Note: the PDK is modified. The flow below ran on ASAP7 with modified .lib files, in which the cells' delays, pin capacitances and power were randomly rescaled. The results are therefore not those of the original ASAP7. The other PDK files (.lef, .gds, wire RC) are unchanged.

<file path="src/rtl/cdr_phase_ctrl.sv">
// Phase-selection controller for a 4-phase oversampling CDR front end.
// Picks the phase farthest from the dominant edge, with hysteresis, lock and LOS reporting.
module cdr_phase_ctrl #(
    parameter int WINDOW         = 64,
    parameter int SWITCH_WINDOWS = 2,
    parameter int LOCK_WINDOWS   = 4,
    parameter int LOS_WINDOWS    = 2
) (
    input  logic       clk,
    input  logic       rst_n,
    input  logic       enable,
    input  logic       valid,
    input  logic [3:0] edge_flags,
    input  logic [3:0] samples,
    output logic [1:0] sel_phase,
    output logic       locked,
    output logic       los,
    output logic       phase_changed,
    output logic       data_out,
    output logic       data_valid
);

    localparam int CW = $clog2(WINDOW + 1);
    localparam int SW = $clog2(SWITCH_WINDOWS + 1);
    localparam int LW = $clog2(LOCK_WINDOWS + 1);
    localparam int ZW = $clog2(LOS_WINDOWS + 1);
    localparam logic [CW-1:0] WEND   = CW'(WINDOW - 1);
    localparam logic [SW-1:0] SW_MAX = SW'(SWITCH_WINDOWS);
    localparam logic [LW-1:0] L_MAX  = LW'(LOCK_WINDOWS);
    localparam logic [ZW-1:0] Z_MAX  = ZW'(LOS_WINDOWS);

    typedef enum logic {ACQ = 1'b0, LOCK = 1'b1} state_t;

    logic [3:0][CW-1:0] cnt_q, cnt_d, cnt_inc;
    logic [CW-1:0]      wcnt_q, wcnt_d;
    state_t             state_q, state_d;
    logic [1:0]         sel_q, sel_d, pend_phase_q, pend_phase_d;
    logic [SW-1:0]      pend_cnt_q, pend_cnt_d;
    logic [LW-1:0]      lock_cnt_q, lock_cnt_d;
    logic [ZW-1:0]      zero_cnt_q, zero_cnt_d;
    logic               locked_q, locked_d, los_q, los_d, pc_q, pc_d;
    logic               dout_q, dout_d, dvalid_q, dvalid_d;
    logic               win_end, all_zero;
    logic [1:0]         win_idx, target;
    logic [CW-1:0]      win_cnt;

    assign win_end = valid && (wcnt_q == WEND);
    assign wcnt_d  = (win_end || !enable) ? '0 : wcnt_q + CW'(valid);

    // Counts include the current cycle so the window-end decision sees every sample.
    generate
        for (genvar gi = 0; gi < 4; gi++) begin : g_cnt
            assign cnt_inc[gi] = cnt_q[gi] + CW'(valid && edge_flags[gi]);
            assign cnt_d[gi]   = (win_end || !enable) ? '0 : cnt_inc[gi];
        end
    endgenerate

    always_comb begin
        win_idx = '0;
        win_cnt = cnt_inc[0];
        for (int i = 1; i < 4; i++) begin
            if (cnt_inc[i] > win_cnt) begin
                win_cnt = cnt_inc[i];
                win_idx = 2'(i);
            end
        end
        all_zero = (cnt_inc == '0);
        target   = win_idx + 2'd2;
    end

    always_comb begin
        state_d      = state_q;
        sel_d        = sel_q;
        pend_phase_d = pend_phase_q;
        pend_cnt_d   = pend_cnt_q;
        lock_cnt_d   = lock_cnt_q;
        zero_cnt_d   = zero_cnt_q;
        los_d        = los_q;
        pc_d         = 1'b0;
        dvalid_d     = valid;
        dout_d       = valid ? samples[sel_q] : dout_q;

        if (win_end) begin
            if (all_zero) begin
                if (zero_cnt_q != Z_MAX) zero_cnt_d = zero_cnt_q + 1'b1;
                if (zero_cnt_d == Z_MAX) begin
                    los_d      = 1'b1;
                    lock_cnt_d = '0;
                    state_d    = ACQ;
                end
            end else begin
                zero_cnt_d = '0;
                los_d      = 1'b0;
                if (target == sel_q) begin
                    pend_cnt_d = '0;
                    if (lock_cnt_q != L_MAX) lock_cnt_d = lock_cnt_q + 1'b1;
                    if (lock_cnt_d == L_MAX) state_d = LOCK;
                end else begin
                    // A pending candidate only accumulates while it stays unbroken.
                    if (target == pend_phase_q && pend_cnt_q != '0) begin
                        pend_cnt_d = pend_cnt_q + 1'b1;
                    end else begin
                        pend_phase_d = target;
                        pend_cnt_d   = SW'(1);
                    end
                    if (pend_cnt_d == SW_MAX) begin
                        sel_d      = target;
                        pend_cnt_d = '0;
                        lock_cnt_d = '0;
                        state_d    = ACQ;
                        pc_d       = 1'b1;
                    end
                end
            end
        end

        if (!enable) begin
            state_d      = ACQ;
            sel_d        = '0;
            pend_phase_d = '0;
            pend_cnt_d   = '0;
            lock_cnt_d   = '0;
            zero_cnt_d   = '0;
            los_d        = 1'b0;
            pc_d         = 1'b0;
            dvalid_d     = 1'b0;
            dout_d       = 1'b0;
        end
        locked_d = (state_d == LOCK);
    end

    always_ff @(posedge clk or negedge rst_n) begin
        if (!rst_n) begin
            cnt_q        <= '0;
            wcnt_q       <= '0;
            state_q      <= ACQ;
            sel_q        <= '0;
            pend_phase_q <= '0;
            pend_cnt_q   <= '0;
            lock_cnt_q   <= '0;
            zero_cnt_q   <= '0;
            locked_q     <= 1'b0;
            los_q        <= 1'b0;
            pc_q         <= 1'b0;
            dout_q       <= 1'b0;
            dvalid_q     <= 1'b0;
        end else begin
            cnt_q        <= cnt_d;
            wcnt_q       <= wcnt_d;
            state_q      <= state_d;
            sel_q        <= sel_d;
            pend_phase_q <= pend_phase_d;
            pend_cnt_q   <= pend_cnt_d;
            lock_cnt_q   <= lock_cnt_d;
            zero_cnt_q   <= zero_cnt_d;
            locked_q     <= locked_d;
            los_q        <= los_d;
            pc_q         <= pc_d;
            dout_q       <= dout_d;
            dvalid_q     <= dvalid_d;
        end
    end

    assign sel_phase     = sel_q;
    assign locked        = locked_q;
    assign los           = los_q;
    assign phase_changed = pc_q;
    assign data_out      = dout_q;
    assign data_valid    = dvalid_q;

endmodule

</file>
<file path="config.mk">
export PLATFORM = asap7
export DESIGN_NAME = cdr_phase_ctrl
export DESIGN_NICKNAME = d
export VERILOG_FILES = /design/src/rtl/cdr_phase_ctrl.sv
export SDC_FILE = /design/constraint.sdc
export NUM_CORES = 1
export LEC_CHECK = 0
export BC_NLDM_LIB_FILES = /design/modified/asap7sc7p5t_AO_RVT_FF_nldm_211120.lib /design/modified/asap7sc7p5t_INVBUF_RVT_FF_nldm_220122.lib /design/modified/asap7sc7p5t_OA_RVT_FF_nldm_211120.lib /design/modified/asap7sc7p5t_SIMPLE_RVT_FF_nldm_211120.lib /design/modified/asap7sc7p5t_SEQ_RVT_FF_nldm_220123.lib
export BUFFER_PORTS_ARGS = -buffer_cell BUFx2_ASAP7_75t_R
export CORE_ASPECT_RATIO = 1.5
export CORE_MARGIN = 0.5
export CORE_UTILIZATION = 55
export CORNER = BC
export CTS_BUF_LIST = BUFx16f_ASAP7_75t_R
export DETAILED_ROUTE_END_ITERATION = 12
export HOLD_SLACK_MARGIN = 6.0
export PLACE_DENSITY = 0.74
export REMOVE_ABC_BUFFERS = 1
export SETUP_SLACK_MARGIN = 5.0
export SYNTH_ARGS = -nofsm -noshare
export SYNTH_HDL_FRONTEND = slang
export SYNTH_SLANG_ARGS = --single-unit
</file>
<file path="constraint.sdc">
# times in ps, capacitances in fF
create_clock -name clk -period 630 [get_ports clk]
set_clock_uncertainty 20 [all_clocks]
set_input_delay 63 -clock clk [delete_from_list [all_inputs] [get_ports clk]]
set_output_delay 63 -clock clk [all_outputs]
set_load 2 [all_outputs]
</file>
<file path="asap7_excerpts/config.mk">
# From asap7/config.mk (excerpt)
# The design's config.mk overrides what is set with ?=.
export DONT_USE_CELLS          = *x1p*_ASAP7* *xp*_ASAP7*
export DONT_USE_CELLS          += SDF* ICG*
export IO_PLACER_H             ?= M4
export IO_PLACER_V             ?= M5
export MIN_ROUTING_LAYER       ?= M2
export MIN_CLK_ROUTING_LAYER   ?= M4
export MAX_ROUTING_LAYER       ?= M7
</file>
<file path="asap7_excerpts/tech.lef">
# From asap7/lef/asap7_tech_1x_201209.lef (excerpt)
LAYER M1
  TYPE ROUTING ;
  DIRECTION VERTICAL ;
  PITCH 0.036 ;
  WIDTH 0.018 ;
END M1
LAYER M2
  TYPE ROUTING ;
  DIRECTION HORIZONTAL ;
  WIDTH 0.018 ;
  PITCH 0.045 0.036 ;
END M2
LAYER M3
  TYPE ROUTING ;
  DIRECTION VERTICAL ;
  PITCH 0.036 ;
  WIDTH 0.018 ;
END M3
LAYER M4
  TYPE ROUTING ;
  DIRECTION HORIZONTAL ;
  PITCH 0.048 ;
  WIDTH 0.024 ;
END M4
LAYER M5
  TYPE ROUTING ;
  DIRECTION VERTICAL ;
  PITCH 0.048 ;
  WIDTH 0.024 ;
END M5
LAYER M6
  TYPE ROUTING ;
  DIRECTION HORIZONTAL ;
  PITCH 0.064 ;
  WIDTH 0.032 ;
END M6
LAYER M7
  TYPE ROUTING ;
  DIRECTION VERTICAL ;
  PITCH 0.064 ;
  WIDTH 0.032 ;
  TYPE ROUTING ;
  DIRECTION VERTICAL ;
END M7
# From asap7/lef/asap7sc7p5t_28_R_1x_220121a.lef (excerpt)
SITE asap7sc7p5t
  CLASS CORE ;
  SIZE 0.054 BY 0.270 ;
END asap7sc7p5t
</file>
<file path="asap7_excerpts/setRC.tcl">
# From asap7/setRC.tcl (excerpt)
# kohm/um and fF/um, for estimates until the routed wires are extracted.
set_layer_rc -layer M2 -resistance 4.62311E-02 -capacitance 1.84542E-01
set_layer_rc -layer M3 -resistance 3.63251E-02 -capacitance 1.53955E-01
set_layer_rc -layer M4 -resistance 2.03083E-02 -capacitance 1.89434E-01
set_layer_rc -layer M5 -resistance 1.93005E-02 -capacitance 1.71593E-01
set_layer_rc -layer M6 -resistance 1.18619E-02 -capacitance 1.76146E-01
set_layer_rc -layer M7 -resistance 1.25311E-02 -capacitance 1.47030E-01
set_wire_rc -signal -resistance 3.23151E-02 -capacitance 1.73323E-01
set_wire_rc -clock -resistance 5.13971E-02 -capacitance 1.44549E-01
</file>
<file path="asap7_excerpts/modified/cells.lib">
/* modified .lib: these are not the original PDK's values */
/* An excerpt, not the whole library; the values are the modified ones that the flow read. Cells:
   for some kinds of gate, the type with the most instances after synthesis of the first run. Some
   cells of the worst setup path after layout of the first run are included. Some of that path's
   arcs have their delay table, with only the index points near the path's slews and loads. Of an
   arc's conditions, only those that set its delay on the path are kept. The other tables are
   samples, cut to their first index points. Units and nominal conditions, the same in each file,
   are given once. Everything else is left out. */
/* /design/modified/asap7sc7p5t_AO_RVT_FF_nldm_211120.lib (modified) */
library (asap7sc7p5t_AO_RVT_FF_nldm_211120) {
  delay_model : table_lookup;
  capacitive_load_unit (1,ff);
  leakage_power_unit : "1pW";
  time_unit : "1ps";
  voltage_unit : "1V";
  nom_voltage : 0.77;
  lu_table_template (delay_template_7x7_x1) {
    variable_1 : input_net_transition;
    variable_2 : total_output_net_capacitance;
  }
  cell (AO211x2_ASAP7_75t_R) {
    area : 0.23328;
    pin (Y) {
      direction : output;
      function : "(A1 * A2) + (B) + (C)";
      max_capacitance : 92.16;
      timing () {
        related_pin : "C";
        timing_sense : positive_unate;
        timing_type : combinational;
        when : "(A1 * !A2 * !B)";
        cell_rise (delay_template_7x7_x1) {
          index_1 ("10, 20");
          index_2 ("2.88, 5.76, 11.52");
          values ( \
            "13.7089, 16.6921, 22.1541", \
            "15.7492, 18.7345, 24.1806" \
          );
        }
      }
    }
    pin (A1) {
      direction : input;
      capacitance : 1.36868;
    }
    pin (A2) {
      direction : input;
      capacitance : 1.29696;
    }
    pin (B) {
      direction : input;
      capacitance : 1.23818;
    }
    pin (C) {
      direction : input;
      capacitance : 1.29337;
    }
  }
  cell (AO21x1_ASAP7_75t_R) {
    area : 0.08748;
    leakage_power () {
      value : 35.2665;
    }
    pin (Y) {
      direction : output;
      function : "(A1 * A2) + (B)";
      max_capacitance : 46.08;
    }
    pin (A1) {
      direction : input;
      capacitance : 0.849411;
    }
    pin (A2) {
      direction : input;
      capacitance : 0.868817;
    }
    pin (B) {
      direction : input;
      capacitance : 0.869214;
    }
  }
}
/* /design/modified/asap7sc7p5t_INVBUF_RVT_FF_nldm_220122.lib (modified) */
library (asap7sc7p5t_INVBUF_RVT_FF_nldm_211120) {
  lu_table_template (delay_template_7x7_x1) {
    variable_1 : input_net_transition;
    variable_2 : total_output_net_capacitance;
  }
  cell (BUFx2_ASAP7_75t_R) {
    area : 0.0729;
    leakage_power () {
      value : 37.4008;
    }
    pin (Y) {
      direction : output;
      function : "A";
      max_capacitance : 92.16;
      timing () {
        related_pin : "A";
        timing_sense : positive_unate;
        timing_type : combinational;
        cell_rise (delay_template_7x7_x1) {
          index_1 ("5, 10, 20");
          index_2 ("1.44, 2.88");
          values ( \
            "12.063, 14.2371", \
            "13.5125, 15.681", \
            "16.0812, 18.2362" \
          );
        }
      }
    }
    pin (A) {
      direction : input;
      capacitance : 0.628976;
    }
  }
  cell (INVx1_ASAP7_75t_R) {
    area : 0.04374;
    leakage_power () {
      value : 15.3296;
    }
    pin (Y) {
      direction : output;
      function : "!A";
      max_capacitance : 46.08;
      timing () {
        related_pin : "A";
        timing_sense : negative_unate;
        timing_type : combinational;
        cell_rise (delay_template_7x7_x1) {
          index_1 ("5, 10");
          index_2 ("0.72, 1.44, 2.88");
          values ( \
            "5.45694, 7.53187, 11.5949", \
            "7.00985, 9.29875, 13.3435" \
          );
        }
      }
    }
    pin (A) {
      direction : input;
      capacitance : 0.69739;
    }
  }
}
/* /design/modified/asap7sc7p5t_OA_RVT_FF_nldm_211120.lib (modified) */
library (asap7sc7p5t_OA_RVT_FF_nldm_211120) {
  lu_table_template (delay_template_7x7_x1) {
    variable_1 : input_net_transition;
    variable_2 : total_output_net_capacitance;
  }
  cell (OA21x2_ASAP7_75t_R) {
    area : 0.10206;
    leakage_power () {
      value : 48.5411;
    }
    pin (Y) {
      direction : output;
      function : "(A1 * B) + (A2 * B)";
      max_capacitance : 92.16;
    }
    pin (A1) {
      direction : input;
      capacitance : 0.742028;
    }
    pin (A2) {
      direction : input;
      capacitance : 0.778188;
    }
    pin (B) {
      direction : input;
      capacitance : 0.763585;
    }
  }
  cell (OA31x2_ASAP7_75t_R) {
    area : 0.2187;
    pin (Y) {
      direction : output;
      function : "(A1 * B1) + (A2 * B1) + (A3 * B1)";
      max_capacitance : 92.16;
      timing () {
        related_pin : "A3";
        timing_sense : positive_unate;
        timing_type : combinational;
        cell_rise (delay_template_7x7_x1) {
          index_1 ("20, 40, 80, 160");
          index_2 ("1.44, 2.88, 5.76");
          values ( \
            "22.9079, 25.6503, 30.2771", \
            "27.3642, 30.1551, 34.9226", \
            "33.4702, 36.3678, 41.1176", \
            "41.9564, 45.087, 50.0401" \
          );
        }
      }
    }
    pin (A1) {
      direction : input;
      capacitance : 1.17223;
    }
    pin (A2) {
      direction : input;
      capacitance : 1.1774;
    }
    pin (A3) {
      direction : input;
      capacitance : 1.39043;
    }
    pin (B1) {
      direction : input;
      capacitance : 0.667397;
    }
  }
}
/* /design/modified/asap7sc7p5t_SIMPLE_RVT_FF_nldm_211120.lib (modified) */
library (asap7sc7p5t_SIMPLE_RVT_FF_nldm_250407) {
  lu_table_template (delay_template_7x7) {
    variable_1 : input_net_transition;
    variable_2 : total_output_net_capacitance;
  }
  power_lut_template (power_template_7x7) {
    variable_1 : input_transition_time;
    variable_2 : total_output_net_capacitance;
  }
  cell (AND3x1_ASAP7_75t_R) {
    area : 0.08748;
    cell_leakage_power : 23.8585;
    leakage_power () {
      value : 23.8585;
    }
    pin (Y) {
      direction : output;
      function : "(A * B * C)";
      max_capacitance : 46.08;
      timing () {
        related_pin : "A";
        timing_sense : positive_unate;
        timing_type : combinational;
        cell_rise (delay_template_7x7) {
          index_1 ("5, 10");
          index_2 ("0.72, 1.44, 2.88");
          values ( \
            "13.7896, 16.0307, 19.8577", \
            "14.8889, 17.1176, 20.9386" \
          );
        }
      }
      internal_power () {
        related_pin : "C";
        rise_power (power_template_7x7) {
          index_1 ("5, 10, 20");
          index_2 ("0.72, 1.44");
          values ( \
            "0.351261, 0.3608", \
            "0.340904, 0.35034", \
            "0.331294, 0.337467" \
          );
        }
      }
    }
    pin (A) {
      direction : input;
      capacitance : 0.633722;
    }
    pin (B) {
      direction : input;
      capacitance : 0.594074;
    }
    pin (C) {
      direction : input;
      capacitance : 0.626054;
    }
  }
  cell (MAJx2_ASAP7_75t_R) {
    area : 0.13122;
    cell_leakage_power : 66.1915;
    leakage_power () {
      value : 66.1915;
    }
    pin (Y) {
      direction : output;
      function : "(A * B) + (A * C) + (B * C)";
      max_capacitance : 92.16;
      timing () {
        related_pin : "A";
        timing_sense : positive_unate;
        timing_type : combinational;
        cell_rise (delay_template_7x7) {
          index_1 ("5, 10, 20");
          index_2 ("1.44, 2.88");
          values ( \
            "11.5546, 13.3423", \
            "12.5588, 14.3437", \
            "14.5453, 16.3249" \
          );
        }
      }
    }
    pin (A) {
      direction : input;
      capacitance : 0.712896;
    }
    pin (B) {
      direction : input;
      capacitance : 1.35076;
    }
    pin (C) {
      direction : input;
      capacitance : 1.16322;
    }
  }
  cell (NAND2x1_ASAP7_75t_R) {
    area : 0.08748;
    cell_leakage_power : 27.7487;
    leakage_power () {
      value : 27.7487;
    }
    pin (Y) {
      direction : output;
      function : "(!A) + (!B)";
      max_capacitance : 46.08;
      timing () {
        related_pin : "B";
        timing_sense : negative_unate;
        timing_type : combinational;
        cell_rise (delay_template_7x7) {
          index_1 ("40, 80");
          index_2 ("5.76, 11.52, 23.04");
          values ( \
            "24.8715, 36.8573, 60.5371", \
            "33.3166, 47.6337, 71.5538" \
          );
        }
      }
    }
    pin (A) {
      direction : input;
      capacitance : 1.28399;
    }
    pin (B) {
      direction : input;
      capacitance : 1.28585;
    }
  }
  cell (NOR2x1_ASAP7_75t_R) {
    area : 0.08748;
    cell_leakage_power : 26.6063;
    leakage_power () {
      value : 26.6063;
    }
    pin (Y) {
      direction : output;
      function : "(!A * !B)";
      max_capacitance : 46.08;
    }
    pin (A) {
      direction : input;
      capacitance : 1.20928;
    }
    pin (B) {
      direction : input;
      capacitance : 1.22565;
    }
  }
  cell (NOR3x1_ASAP7_75t_R) {
    area : 0.16038;
    pin (Y) {
      direction : output;
      function : "(!A * !B * !C)";
      max_capacitance : 46.08;
      timing () {
        related_pin : "B";
        timing_sense : negative_unate;
        timing_type : combinational;
        cell_fall (delay_template_7x7) {
          index_1 ("5, 10, 20");
          index_2 ("2.88, 5.76");
          values ( \
            "9.71237, 14.5373", \
            "10.7796, 15.6371", \
            "12.9722, 17.8505" \
          );
        }
      }
    }
    pin (A) {
      direction : input;
      capacitance : 1.59311;
    }
    pin (B) {
      direction : input;
      capacitance : 1.5501;
    }
    pin (C) {
      direction : input;
      capacitance : 1.50649;
    }
  }
  cell (OR4x1_ASAP7_75t_R) {
    area : 0.10206;
    cell_leakage_power : 41.657;
    leakage_power () {
      value : 41.657;
    }
    pin (Y) {
      direction : output;
      function : "(A) + (B) + (C) + (D)";
      max_capacitance : 46.08;
      timing () {
        related_pin : "A";
        timing_sense : positive_unate;
        timing_type : combinational;
        cell_fall (delay_template_7x7) {
          index_1 ("5, 10, 20");
          index_2 ("1.44, 2.88");
          values ( \
            "18.1853, 21.6702", \
            "18.9646, 22.4417", \
            "20.9558, 24.4293" \
          );
        }
      }
    }
    pin (A) {
      direction : input;
      capacitance : 0.834301;
    }
    pin (B) {
      direction : input;
      capacitance : 0.779329;
    }
    pin (C) {
      direction : input;
      capacitance : 0.777664;
    }
    pin (D) {
      direction : input;
      capacitance : 0.800663;
    }
  }
  cell (TIEHIx1_ASAP7_75t_R) {
    area : 0.04374;
    cell_leakage_power : 0.371884;
    leakage_power () {
      value : 0.371884;
    }
    pin (H) {
      direction : output;
      function : "1";
    }
  }
  cell (XNOR2x2_ASAP7_75t_R) {
    area : 0.16038;
    cell_leakage_power : 72.5516;
    leakage_power () {
      value : 72.5516;
    }
    pin (Y) {
      direction : output;
      function : "(A * B) + (!A * !B)";
      max_capacitance : 92.16;
      internal_power () {
        related_pin : "B";
        rise_power (power_template_7x7) {
          index_1 ("5, 10");
          index_2 ("1.44, 2.88");
          values ( \
            "1.70408, 1.73097", \
            "1.6878, 1.71308" \
          );
        }
      }
    }
    pin (A) {
      direction : input;
      capacitance : 1.41773;
    }
    pin (B) {
      direction : input;
      capacitance : 1.32879;
    }
  }
  cell (XOR2x2_ASAP7_75t_R) {
    area : 0.16038;
    pin (Y) {
      direction : output;
      function : "(A * !B) + (!A * B)";
      max_capacitance : 92.16;
      timing () {
        related_pin : "B";
        timing_sense : non_unate;
        timing_type : combinational;
        cell_rise (delay_template_7x7) {
          index_1 ("5, 10, 20");
          index_2 ("2.88, 5.76, 11.52");
          values ( \
            "20.5721, 24.0668, 30.3338", \
            "21.8539, 25.3398, 31.6093", \
            "24.161, 27.6487, 33.9147" \
          );
        }
      }
    }
    pin (A) {
      direction : input;
      capacitance : 1.30453;
    }
    pin (B) {
      direction : input;
      capacitance : 1.41708;
    }
  }
}
/* /design/modified/asap7sc7p5t_SEQ_RVT_FF_nldm_220123.lib (modified) */
library (asap7sc7p5t_SEQ_RVT_FF_nldm_220123) {
  lu_table_template (delay_template_7x7) {
    variable_1 : input_net_transition;
    variable_2 : total_output_net_capacitance;
  }
  power_lut_template (passive_power_template_7x1) {
    variable_1 : input_transition_time;
  }
  cell (DFFASRHQNx1_ASAP7_75t_R) {
    area : 0.37908;
    leakage_power () {
      value : 101.056;
    }
    pin (QN) {
      direction : output;
      function : "IQN";
      max_capacitance : 46.08;
      timing () {
        related_pin : "CLK";
        timing_sense : non_unate;
        timing_type : rising_edge;
        cell_fall (delay_template_7x7) {
          index_1 ("5, 10, 20, 40");
          index_2 ("2.88, 5.76");
          values ( \
            "51.4323, 62.0289", \
            "53.124, 63.7174", \
            "56.209, 66.803", \
            "60.7604, 71.3629" \
          );
        }
      }
    }
    pin (CLK) {
      direction : input;
      capacitance : 0.699381;
      internal_power () {
        when : "(!D * !RESETN * !SETN * !QN)";
        rise_power (passive_power_template_7x1) {
          index_1 ("5, 10");
          values ( \
            "0.36795, 0.362626" \
          );
        }
      }
    }
    pin (D) {
      direction : input;
      capacitance : 0.866566;
    }
    pin (RESETN) {
      direction : input;
      capacitance : 1.11604;
    }
    pin (SETN) {
      direction : input;
      capacitance : 1.6186;
    }
    ff (IQN,IQNN) {
      clear : "!SETN";
      clocked_on : "CLK";
      next_state : "!D";
      preset : "!RESETN";
    }
  }
}
</file>
(results with the modified .lib)
# Word-level counts from Yosys, hierarchy flattened

Index checks and enable logic that the tools add are counted.

Memory bits (writable): 0
Latch bits: 0
Memory bits (read-only): 0
Memories: 0
Register bits after elaboration: 51
Bits of input ports: 12

$lt $le $gt $ge: 4
Divide/modulo/power cells: 0
Equality and inequality tests: 17
Reductions and logical operators: 16
Multipliers: 0
Mux-type cells: 66
$add $sub $neg: 9
Bitwise logic cells: 0
Shift operators: 0

Operators by type and width:

| operator                                            | count |
|---|---|
| two-way mux 2 bit                                   | 27 |
| two-way mux 7 bit                                   | 7 |
| adder 7 x 1 -> 7 bit                                | 5 |
| two-way mux 3 bit                                   | 10 |
| logical NOT 28 bit                                  | 1 |
| > comparator 7 bit                                  | 3 |
| two-way mux 1 bit                                   | 21 |
| AND reduction 4 bit                                 | 3 |
| != test 2 bit (second input constant)               | 4 |
| == test 7 x 6 -> 1 bit (second input constant)      | 1 |
| logical AND 1 bit                                   | 6 |
| != test 2 x 1 -> 1 bit (second input constant)      | 3 |
| adder 2 x 1 -> 2 bit (second input constant)        | 2 |
| == test 2 bit                                       | 2 |
| == test 2 bit (second input constant)               | 2 |
| != test 4 x 1 -> 1 bit (second input constant)      | 1 |
| != test 4 x 3 -> 1 bit (second input constant)      | 1 |
| AND reduction 2 bit                                 | 2 |
| adder 3 x 1 -> 3 bit (second input constant)        | 1 |
| == test 3 bit (second input constant)               | 1 |
| < comparator 2 x 3 -> 1 bit (second input constant) | 1 |
| != test 3 x 2 -> 1 bit (second input constant)      | 1 |
| != test 3 bit (second input constant)               | 1 |
| AND reduction 3 bit                                 | 1 |
| other kinds (5)                                     | 5 |

# Longest topological paths before layout

Gate-level depths: netlist of the first run.

Depth in word-level cells: 21
Gate-level depth with buffers: 22
Depth with buffers taken out: 18

# Worst setup path before layout of the first run

OpenSTA, ideal clock, no wires.

Path kind: in2reg
From: input valid
To: register sel_q[0] (netlist: sel_phase[0])
Setup time: 16.2 ps
Setup slack: 83.7 ps
Cell stages on the path: 22
Arrival time: 510.1 ps
Path buffers: 4
Path through: BUFx6f -> NAND2x2 -> OR2x2 -> BUFx6f -> XOR2x2 -> MAJx2 -> OR4x1 -> OA22x2 -> BUFx6f -> OA211x2 -> OR4x1 -> OR4x1 -> OA22x2 -> BUFx6f -> AO22x2 -> OA211x2 -> OR4x1 -> OR4x1 -> OA211x2 -> AOI211x1 -> OA31x2 -> AO32x1

Longest elaborated chain between the ends: 18

Ends and longest elaborated chain:

| what                                    | line | source |
|---|---|---|
| start, declared                         | 12   | `input logic valid,` |
| logical AND 1 bit                       | 53   | `assign cnt_inc[gi] = cnt_q[gi] + CW'(valid && edge_flags[gi]);` |
| adder 7 x 1 -> 7 bit                    | 53   |  |
| > comparator 7 bit                      | 62   | `if (cnt_inc[i] > win_cnt) begin` |
| two-way mux 7 bit                       | 62   |  |
| > comparator 7 bit                      | 62   |  |
| two-way mux 7 bit                       | 62   |  |
| > comparator 7 bit                      | 62   |  |
| two-way mux 2 bit                       | 62   |  |
| [... 2 more ...]                        | -    |  |
| logical AND 1 bit                       | 100  | `if (target == pend_phase_q && pend_cnt_q != '0) begin` |
| two-way mux 2 bit                       | 100  |  |
| two-way mux 2 bit                       | 94   | `if (target == sel_q) begin` |
| two-way mux 2 bit                       | 84   | `if (all_zero) begin` |
| two-way mux 2 bit                       | 83   | `if (win_end) begin` |
| == test 2 bit                           | 106  | `if (pend_cnt_d == SW_MAX) begin` |
| != test 2 x 1 -> 1 bit (no source line) | -    |  |
| AND reduction 4 bit (no source line)    | -    |  |
| end signal, assigned                    | 151  | `sel_q <= sel_d;` |
| end, declared                           | 37   | `logic [1:0] sel_q, sel_d, pend_phase_q, pend_phase_d;` |

Parallel ways exist; a longest one is shown, timed or not. The select of a mux whose other input is x is not followed.
A chain may end at the register's enable or synchronous reset.

# Final worst setup path of the first run

From: register cnt_q[0] (netlist name)
To: register sel_q[0] (netlist: sel_phase[0])

Longest elaborated chain between the ends: 17

Ends and longest elaborated chain:

| what                                    | line | source |
|---|---|---|
| start, declared                         | 34   | `logic [3:0][CW-1:0] cnt_q, cnt_d, cnt_inc;` |
| start signal, assigned                  | 148  | `cnt_q <= cnt_d;` |
| adder 7 x 1 -> 7 bit (*)                | 53   |  |
| > comparator 7 bit                      | 62   |  |
| two-way mux 7 bit                       | 62   |  |
| > comparator 7 bit                      | 62   |  |
| two-way mux 7 bit                       | 62   |  |
| > comparator 7 bit                      | 62   |  |
| two-way mux 2 bit                       | 62   |  |
| adder 2 bit                             | 68   | `target = win_idx + 2'd2;` |
| == test 2 bit                           | 100  |  |
| logical AND 1 bit                       | 100  |  |
| two-way mux 2 bit                       | 100  |  |
| two-way mux 2 bit                       | 94   |  |
| two-way mux 2 bit                       | 84   |  |
| two-way mux 2 bit                       | 83   |  |
| == test 2 bit                           | 106  |  |
| != test 2 x 1 -> 1 bit (no source line) | -    |  |
| AND reduction 4 bit (no source line)    | -    |  |

Mark *: on every way between the ends. The rest lies on a longest branch, timed or not. The select of a mux whose other input is x is not followed.

# Cells and area after synthesis of the first run, for the excerpt's cell types

Cells by type:

| cell             | count | area (µm²) |
|---|---|---|
| DFFASRHQNx1      | 51    | 19.333 |
| AND3x1           | 47    | 4.112 |
| INVx1            | 37    | 1.618 |
| AO21x1           | 30    | 2.624 |
| NAND2x1          | 28    | 2.449 |
| OR4x1            | 25    | 2.552 |
| XNOR2x2          | 22    | 3.528 |
| XOR2x2           | 20    | 3.208 |
| OA21x2           | 19    | 1.939 |
| NOR2x1           | 19    | 1.662 |
| BUFx2            | 13    | 0.948 |
| OA31x2           | 7     | 1.531 |
| AO211x2          | 6     | 1.400 |
| NOR3x1           | 5     | 0.802 |
| MAJx2            | 3     | 0.394 |
| TIEHIx1          | 1     | 0.044 |
| other types (33) | 226   | 26.229 |
| all cells        | 559   | 74.373 |

# Cell delays on the worst setup path of the routed design of the first run

Loads are pin plus wire capacitance. Wire resistance can move a delay away from a plain table lookup.

Path kind: reg2reg
Clock arrival at the launching flip-flop: 33.1 ps

Arc by arc:

| cell        | timing arc | edge in and out | wire delay to the input (ps) | slew at the input (ps) | fanout | load (fF) | arc delay (ps) | output arrival (ps) |
|---|---|---|---|---|---|---|---|---|
| DFFASRHQNx1 | CLK -> QN  | rise -> fall    | 0.0                          | 13.4                   | 5      | 5.69      | 64.3           | 97.4 |
| OR2x2       | B -> Y     | fall -> fall    | 0.3                          | 45.4                   | 6      | 6.99      | 25.0           | 122.6 |
| OR4x1       | B -> Y     | fall -> fall    | 1.2                          | 18.1                   | 1      | 1.49      | 21.7           | 145.6 |
| XOR2x2      | B -> Y     | fall -> rise    | 0.1                          | 10.5                   | 8      | 9.84      | 29.3           | 175.0 |
| XOR2x2      | A -> Y     | rise -> fall    | 0.5                          | 27.6                   | 2      | 2.61      | 21.5           | 197.0 |
| OR3x1       | B -> Y     | fall -> fall    | 0.1                          | 9.3                    | 2      | 2.52      | 19.0           | 216.1 |
| OA22x2      | B2 -> Y    | fall -> fall    | 0.2                          | 13.3                   | 12     | 11.02     | 33.9           | 250.3 |
| OA211x2     | C -> Y     | fall -> fall    | 3.1                          | 36.6                   | 1      | 0.84      | 37.3           | 290.7 |
| OR4x1       | B -> Y     | fall -> fall    | 0.1                          | 9.9                    | 2      | 2.33      | 22.4           | 313.2 |
| OR4x1       | A -> Y     | fall -> fall    | 0.2                          | 13.9                   | 2      | 2.69      | 22.6           | 336.0 |
| OA22x2      | B2 -> Y    | fall -> fall    | 0.3                          | 15.1                   | 19     | 19.43     | 43.6           | 379.9 |
| NAND2x1     | B -> Y     | fall -> rise    | 4.9                          | 60.3                   | 11     | 9.59      | 37.6           | 422.4 |
| OA211x2     | A2 -> Y    | rise -> rise    | 0.3                          | 54.9                   | 2      | 2.94      | 32.7           | 455.4 |
| AO211x2     | C -> Y     | rise -> rise    | 0.2                          | 15.8                   | 5      | 5.50      | 17.5           | 473.2 |
| NOR3x1      | B -> Y     | rise -> fall    | 0.3                          | 15.0                   | 6      | 4.74      | 14.8           | 488.3 |
| OA211x2     | A1 -> Y    | fall -> fall    | 0.3                          | 23.7                   | 3      | 4.44      | 32.0           | 520.6 |
| AOI211x1    | B -> Y     | fall -> rise    | 0.3                          | 19.8                   | 6      | 6.45      | 23.7           | 544.6 |
| OA31x2      | A3 -> Y    | rise -> rise    | 0.4                          | 44.0                   | 2      | 1.66      | 28.4           | 573.4 |
| AO32x1      | B1 -> Y    | rise -> rise    | 0.2                          | 12.2                   | 1      | 1.09      | 14.0           | 587.5 |

Arrival time: 587.6 ps
Required time: 626.3 ps
Setup slack: 38.7 ps

(results with the modified .lib)
==> results.cfg, run 1 <==
[worst_setup_path]
worst_setup_path_end_kind = flip-flop
worst_setup_path_start_kind = flip-flop
worst-path-max-fanout = 19
path_class = flip-flop to flip-flop
crit_path_top_delay_cell = DFFASRHQNx1_ASAP7_75t_R
crit_path_cell_trace = OR2x2, OR4x1, XOR2x2, XOR2x2, OR3x1, OA22x2, OA211x2, OR4x1, OR4x1, OA22x2, NAND2x1, OA211x2, AO211x2, NOR3x1, OA211x2, AOI211x1, OA31x2, AO32x1
crit_arrival_ps = 588
slowest_delay_ps = 64
worst-endpoint-required_ps = 626

[floorplan]
ioPinCount = 19
die_width_um = 10.49
num_rows = 52
core-area_um2 = 132.7
initial_core_util = 0.5606
die_height_um = 15.24
die_area_um2 = 159.9

[hold_path]
hold_class = flip-flop to flip-flop

[drt]
avgViaCountPerCell = 7.770
drc_errors = 0
wl_m4_um = 87
route.antenna.remaining_nets = 0
m3_routed_wl_um = 956
initialDrtViolationCount = 165
num_vias = 5579
totalWireLength_um = 1578
wire_per_inst_um = 2.198
first_pass_iters = 4
m2Wirelength_um = 485

[global_route]
grt_max_degree = 52
grt.overflow.total = 0
track_usage = 0.1222
grt.m4_usage = 0.01240
grt.m3_usage = 0.3124
grt_pass1_vias = 5311
global_route.peak_usage_layer = M3
grt_pass1_wl_um = 2512
use_m2 = 0.2228

[clocking]
post-cts-setup-buffer-count = 0
cts.hold.buffers_added = 0
numCtsBuffers = 5
clock_sink_total = 51
tritoncts = done
cts_max_level = 2
cts_resized = 0
clk_pin_slew_worst_paths_ps = 13
clk-insertion-delay-late_ps = 34
clock_tree.buffer_depth = 2
ctsRootBufferMaster = BUFx16f_ASAP7_75t_R

[logic_synthesis]
combinational_family_with_the_most_area_after_synthesis = simple AND/OR/NAND/NOR gates
ys.warnings.count = 1
synth.distinct_cells = 49
synthesis.area_per_instance_um2 = 0.1330
synth_fa_ha_area_frac = 0.005293
yosys.area_share.simple = 0.3233
synth-seq-area-share = 0.2599
synth-compound-area-share = 0.2654
synthesis.area_um2 = 74.37
post_synth_xor_area_fraction = 0.09057
netlist_instances = 559
ys_ff_latch = 51

[pwr]
power.total_mw = 0.5675
worst_ir_drop_on_vdd_uv = 3367
p_leak_nw = 22.82
pwr_density_cell_nw_per_um2 = 6981

[layout]
num-nets-final = 625
most-common-layout-cells = DFFASRHQNx1_ASAP7_75t_R, TIEHIx1_ASAP7_75t_R, AND3x1_ASAP7_75t_R
antennaDiodeCount = 0
area_delta_synth_final_pct = 9.311
fillCellCount = 727
finalCoreUtilization = 0.6127
final_layout_size_suffix_gt1_frac = 0.3436

[timing]
min_period_over_period = 0.9386
final.setup.tns_ps = 0
relSlewSlack = 0.2378
fmax_ghz = 1.691
timing_hold_violations_final = 0
tightest_slew_ps = 243.9
finalWorstPathRequiredPeriod_ps = 591.3
rsz_0062_raised_after_global_routing = no
timing_max_transition_violations_final = 0
setup-violations-final = 0

[placed_design]
count_of_port_buffers_added_during_placement = 18
finalWeightedCongestion = 0.5729
post-dp-hpwl_um = 1247

[run]
timing.max_cap.violations = 0

[outcome]
run_status = completed
-- Yosys cell counts (all sizes together) --
library cell | number | area (um^2)
OA211 | 17 | 1.983
OA33 | 1 | 0.1458
OA221 | 1 | 0.2333
NOR3 | 5 | 0.8019
AOI211 | 8 | 1.400
AO32 | 10 | 1.166
OA22 | 3 | 0.4374
AND4 | 16 | 1.677
OA21 | 19 | 1.939
NAND3 | 3 | 0.4811
AO211 | 6 | 1.400
AOI22 | 3 | 0.4374
OR5 | 9 | 1.050
OA31 | 7 | 1.531
XNOR2 | 22 | 3.528
AO21 | 30 | 2.624
OR4 | 29 | 3.018
NAND2 | 31 | 2.887
OR2 | 26 | 2.362
AOI221 | 4 | 0.8165
AO221 | 9 | 1.327
AND3 | 47 | 4.112
TIEHI | 1 | 0.04374
DFFASRHQN | 51 | 19.33
AND2 | 40 | 3.674
OAI22 | 5 | 0.7290
AOI21 | 11 | 1.283
AND5 | 1 | 0.1166
OR3 | 24 | 2.202
NOR2 | 19 | 1.662
OAI21 | 11 | 1.283
AO31 | 2 | 0.4666
BUF | 24 | 2.464
XOR2 | 20 | 3.208
AO22 | 4 | 0.5395
INV | 37 | 1.618
MAJ | 3 | 0.3937
-- power by group --
part           leakage, nW  switching, mW  total [mW]  internal [mW]
combinational         19.2          0.191       0.296          0.105
clock                0.864         0.0687       0.177          0.108
sequential            2.72        0.00883      0.0943         0.0854
total                 22.8          0.269       0.568          0.299
-- worst paths after layout --
check	start	to	slack (ps)	depth (start not counted)
max	cnt_q[0]$_DFF_PN0_	sel_phase[0]$_DFFE_PN0P_	39	18
min	pend_cnt_q[1]$_DFFE_PN0P_	pend_cnt_q[1]$_DFFE_PN0P_	27	1
max reg2reg	cnt_q[0]$_DFF_PN0_	sel_phase[0]$_DFFE_PN0P_	39	18
min reg2reg	pend_cnt_q[1]$_DFFE_PN0P_	pend_cnt_q[1]$_DFFE_PN0P_	27	1
max in group asynchronous	rst_n	cnt_q[3]$_DFF_PN0_	488	1
min in group asynchronous	rst_n	cnt_q[26]$_DFF_PN0_	36	1
-- sequential cells by signal, summed over array words and instances (netlist names), 2 cells and up --
register and cells:
cnt_q 28, lock_cnt_q 3, zero_cnt_q 2, pend_phase_q 2, sel_phase 2, pend_cnt_q 2
wcnt_q 7
-- final cells by class --
type                    count  area (um^2)  share of cell area
flip-flops and latches     51        19.33              0.2378
well taps                 104        3.033             0.03730
tie cells                  51        2.231             0.02744
multi-input cells         446        50.91              0.6263
clock buffers               5        1.604             0.01973
repair buffers             21        1.575             0.01937
clock inverters             3       0.9914             0.01220
inverters                  37        1.618             0.01991
-- metrics by stage --
step / setup slack, ps / hold slack [ps] / cell area [um^2] / cells
after global placement: 41.65 / 25.21 / 78.70 / 710
after detailed placement: 34.69 / 26.32 / 78.70 / 710
after global routing: 26.98 / 28.83 / 81.30 / 718
after floorplan: 74.10 / 22.74 / 74.10 / 585
final: 38.67 / 26.64 / 81.30 / 718
after CTS: 48.39 / 26.51 / 81.30 / 718
-- logic make-up after synthesis --
family                   after synthesis
buffers and inverters                 61
flip-flops                            51
other                                  1
adder cells (fa/ha/maj)                3
AO/OA/AOI/OAI                        151
XOR/XNOR                              42
AND/OR/NAND/NOR                      250
-- metal layers --
layer / vias to the layer above / share of wire
M6: 0 / 0.00063
M7: - / 0
M2: 3135 / 0.31
M3: 273 / 0.61
M4: 39 / 0.055
M5: 2 / 0.030
M1: 2130 / -
-- critical path, delay by kind of cell (launching register included) --
family,cells,cell delay (ps)
flip-flops,1,64
XOR/XNOR,2,51
AO/OA/AOI/OAI,9,263
AND/OR/NAND/NOR,7,163
Power figures use the tool's default switching activity.
==> run 2, diff against run 1 <==
--- a/config.mk
+++ b/config.mk
@@ -12,7 +12,9 @@
 export CORE_UTILIZATION = 55
 export CORNER = BC
 export CTS_BUF_LIST = BUFx16f_ASAP7_75t_R
+export CTS_CLUSTER_DIAMETER = 8
 export DETAILED_ROUTE_END_ITERATION = 12
+export GPL_TIMING_DRIVEN = 0
 export HOLD_SLACK_MARGIN = 6.0
 export PLACE_DENSITY = 0.74
 export REMOVE_ABC_BUFFERS = 1
(results with the modified .lib)
==> results.cfg, run 2 (synthesized netlist as in run 1, its figures left out) <==
[layout]
num-nets-final = 622
antennaDiodeCount = 0
final_layout_size_suffix_gt1_frac = 0.3404
largest_registers = cnt_q: 28 flops, wcnt_q: 7 flops, lock_cnt_q: 3 flops
finish.instance_area_um2 = 80.32
fillCellCount = 726
largest_register_ff_count = 28
area_delta_synth_final_pct = 7.998
most-common-layout-cells = DFFASRHQNx1_ASAP7_75t_R, TIEHIx1_ASAP7_75t_R, AND3x1_ASAP7_75t_R
final_cell_count_no_fill = 715
largest_register = cnt_q

[timing]
min_period_over_period = 0.9762
timing_max_transition_violations_final = 0
timing_hold_violations_final = 0
relSlewSlack = 0.3367
setup-violations-final = 0
finalWorstPathRequiredPeriod_ps = 615.0
rsz_0062_raised_after_global_routing = no
final.setup.tns_ps = 0
fmax_ghz = 1.626
tightest_slew_ps = 212.3

[pwr]
p_leak_nw = 22.66
internal_power_mw = 0.2914
power.share.switching = 0.4747
p_switching_mw = 0.2633
power_frac_comb = 0.527
pwr_density_cell_nw_per_um2 = 6907
clockPowerShare = 0.304
relative_contribution_of_sequential_cells_to_total_power = 0.170
worst_ir_drop_on_vdd_uv = 3250

[drt]
route.antenna.remaining_nets = 0
m3_routed_wl_um = 986
drc_errors = 0
wire_per_inst_um = 2.183
m2Wirelength_um = 479
initialDrtViolationCount = 137
wl_m4_um = 76
avgViaCountPerCell = 7.857
num_vias = 5618
first_pass_iters = 4
totalWireLength_um = 1561

[floorplan]
die_area_um2 = 159.9
initial_core_util = 0.5606
core-area_um2 = 132.7
die_height_um = 15.24
die_width_um = 10.49
ioPinCount = 19
num_rows = 52

[global_route]
grt_pass1_vias = 5137
grt.overflow.total = 0
grt_pass1_wl_um = 2438
grt_max_degree = 52
track_usage = 0.1189

[placed_design]
placed_cells = 707
dpl-instance-area_um2 = 78.44
count_of_port_buffers_added_during_placement = 18
finalWeightedCongestion = 0.5608
post-dp-hpwl_um = 1195

[worst_setup_path]
worst_setup_path_start_kind = flip-flop
worst-endpoint-required_ps = 626
worst-path-max-fanout = 25
setup.worst_path.start = cnt_q[0]$_DFF_PN0_
crit-reg2reg-launch = cnt_q[0]$_DFF_PN0_
path_class = flip-flop to flip-flop
worst-r2r-setup-slack_ps = 15
worst_setup_path_end_kind = flip-flop
crit_arrival_ps = 611

[clocking]
clock_tree.buffer_depth = 2
numCtsBuffers = 5
cts_max_level = 2
clock_sink_total = 51
clk-insertion-delay-late_ps = 33
cts.hold.buffers_added = 0
clk_pin_slew_worst_paths_ps = 14
ctsRootBufferMaster = BUFx16f_ASAP7_75t_R
cts_resized = 0
tritoncts = done
post-cts-setup-buffer-count = 0

[hold_path]
hold_class = flip-flop to flip-flop
min-delay-start = pend_cnt_q[1]$_DFFE_PN0P_

[outcome]
run_status = completed

[run]
timing.max_cap.violations = 0
-- run 2: cell types whose count changed in the layout (fill, tap and decap cells not counted), sizes merged --
| cell | before | now |
|---|---|---|
| BUF | 26 | 23 |
| CKINVDC | 3 | 0 |
| INV | 37 | 40 |
-- run 2: final cells by class --
type	instances	area, um^2	share of cell area
sequential	51	19.33	0.2407
clock inverter	3	0.2770	0.003449
tap	104	3.033	0.03776
inverter	37	1.618	0.02015
tie	51	2.231	0.02777
timing repair buffer	18	1.312	0.01634
clock buffer	5	1.604	0.01997
multi-input combinational	446	50.91	0.6339
-- run 2: per-layer routing --
layer,global-route usage,part of all wire
M7,0,0
M2,0.2133,0.31
M4,0.01240,0.049
M6,0,0
M3,0.3156,0.63
M5,0.01817,0.012
-- run 2: per-stage QoR --
stage | utilization | hold WS [ps] | total power [mW] | setup slack, ps
2_1_floorplan | - | 22.74 | 0.3499 | 74.10
3_3_place_gp | 0.5912 | 24.87 | 0.3804 | 12.48
3_5_place_dp | 0.5912 | 24.96 | 0.3840 | 12.14
4_1_cts | 0.6054 | 25.37 | 0.5520 | 26.60
5_1_grt | 0.6054 | 27.76 | 0.5674 | 5.939
6_report | 0.6054 | 25.93 | 0.5548 | 15.00
-- run 2: path summary, 6_finish.rpt --
path                       cells after the start                        end
max                                           18   sel_phase[1]$_DFFE_PN0P_
min reg2reg                                    1  pend_cnt_q[1]$_DFFE_PN0P_
max reg2reg                                   18   sel_phase[1]$_DFFE_PN0P_
min                                            1  pend_cnt_q[1]$_DFFE_PN0P_
max in group asynchronous                      1        cnt_q[23]$_DFF_PN0_
min in group asynchronous                      1  lock_cnt_q[0]$_DFFE_PN0P_
-- run 2: worst max-delay path: stages, from the launching register on --
cell	delay, ps
DFFASRHQNx1_ASAP7_75t_R	65
OR2x2_ASAP7_75t_R	25
OR4x1_ASAP7_75t_R	22
XOR2x2_ASAP7_75t_R	30
XOR2x2_ASAP7_75t_R	22
OR3x1_ASAP7_75t_R	19
OA22x2_ASAP7_75t_R	34
OA211x2_ASAP7_75t_R	37
OR4x1_ASAP7_75t_R	23
OR4x1_ASAP7_75t_R	23
OA22x2_ASAP7_75t_R	50
NAND2x1_ASAP7_75t_R	44
OA211x2_ASAP7_75t_R	34
AO211x2_ASAP7_75t_R	17
NOR3x1_ASAP7_75t_R	15
OA211x2_ASAP7_75t_R	32
AOI211x1_ASAP7_75t_R	24
OA31x2_ASAP7_75t_R	28
AO32x1_ASAP7_75t_R	14
-- run 2: power by group through the flow --
stage	combinational, mW	sequential (mW)	clock [mW]
after detailed placement	0.288	0.0962	0
after CTS	0.289	0.0944	0.169
after floorplan	0.255	0.0954	0
after global placement	0.284	0.0959	0
after global routing	0.300	0.0947	0.173
final	0.292	0.0943	0.168
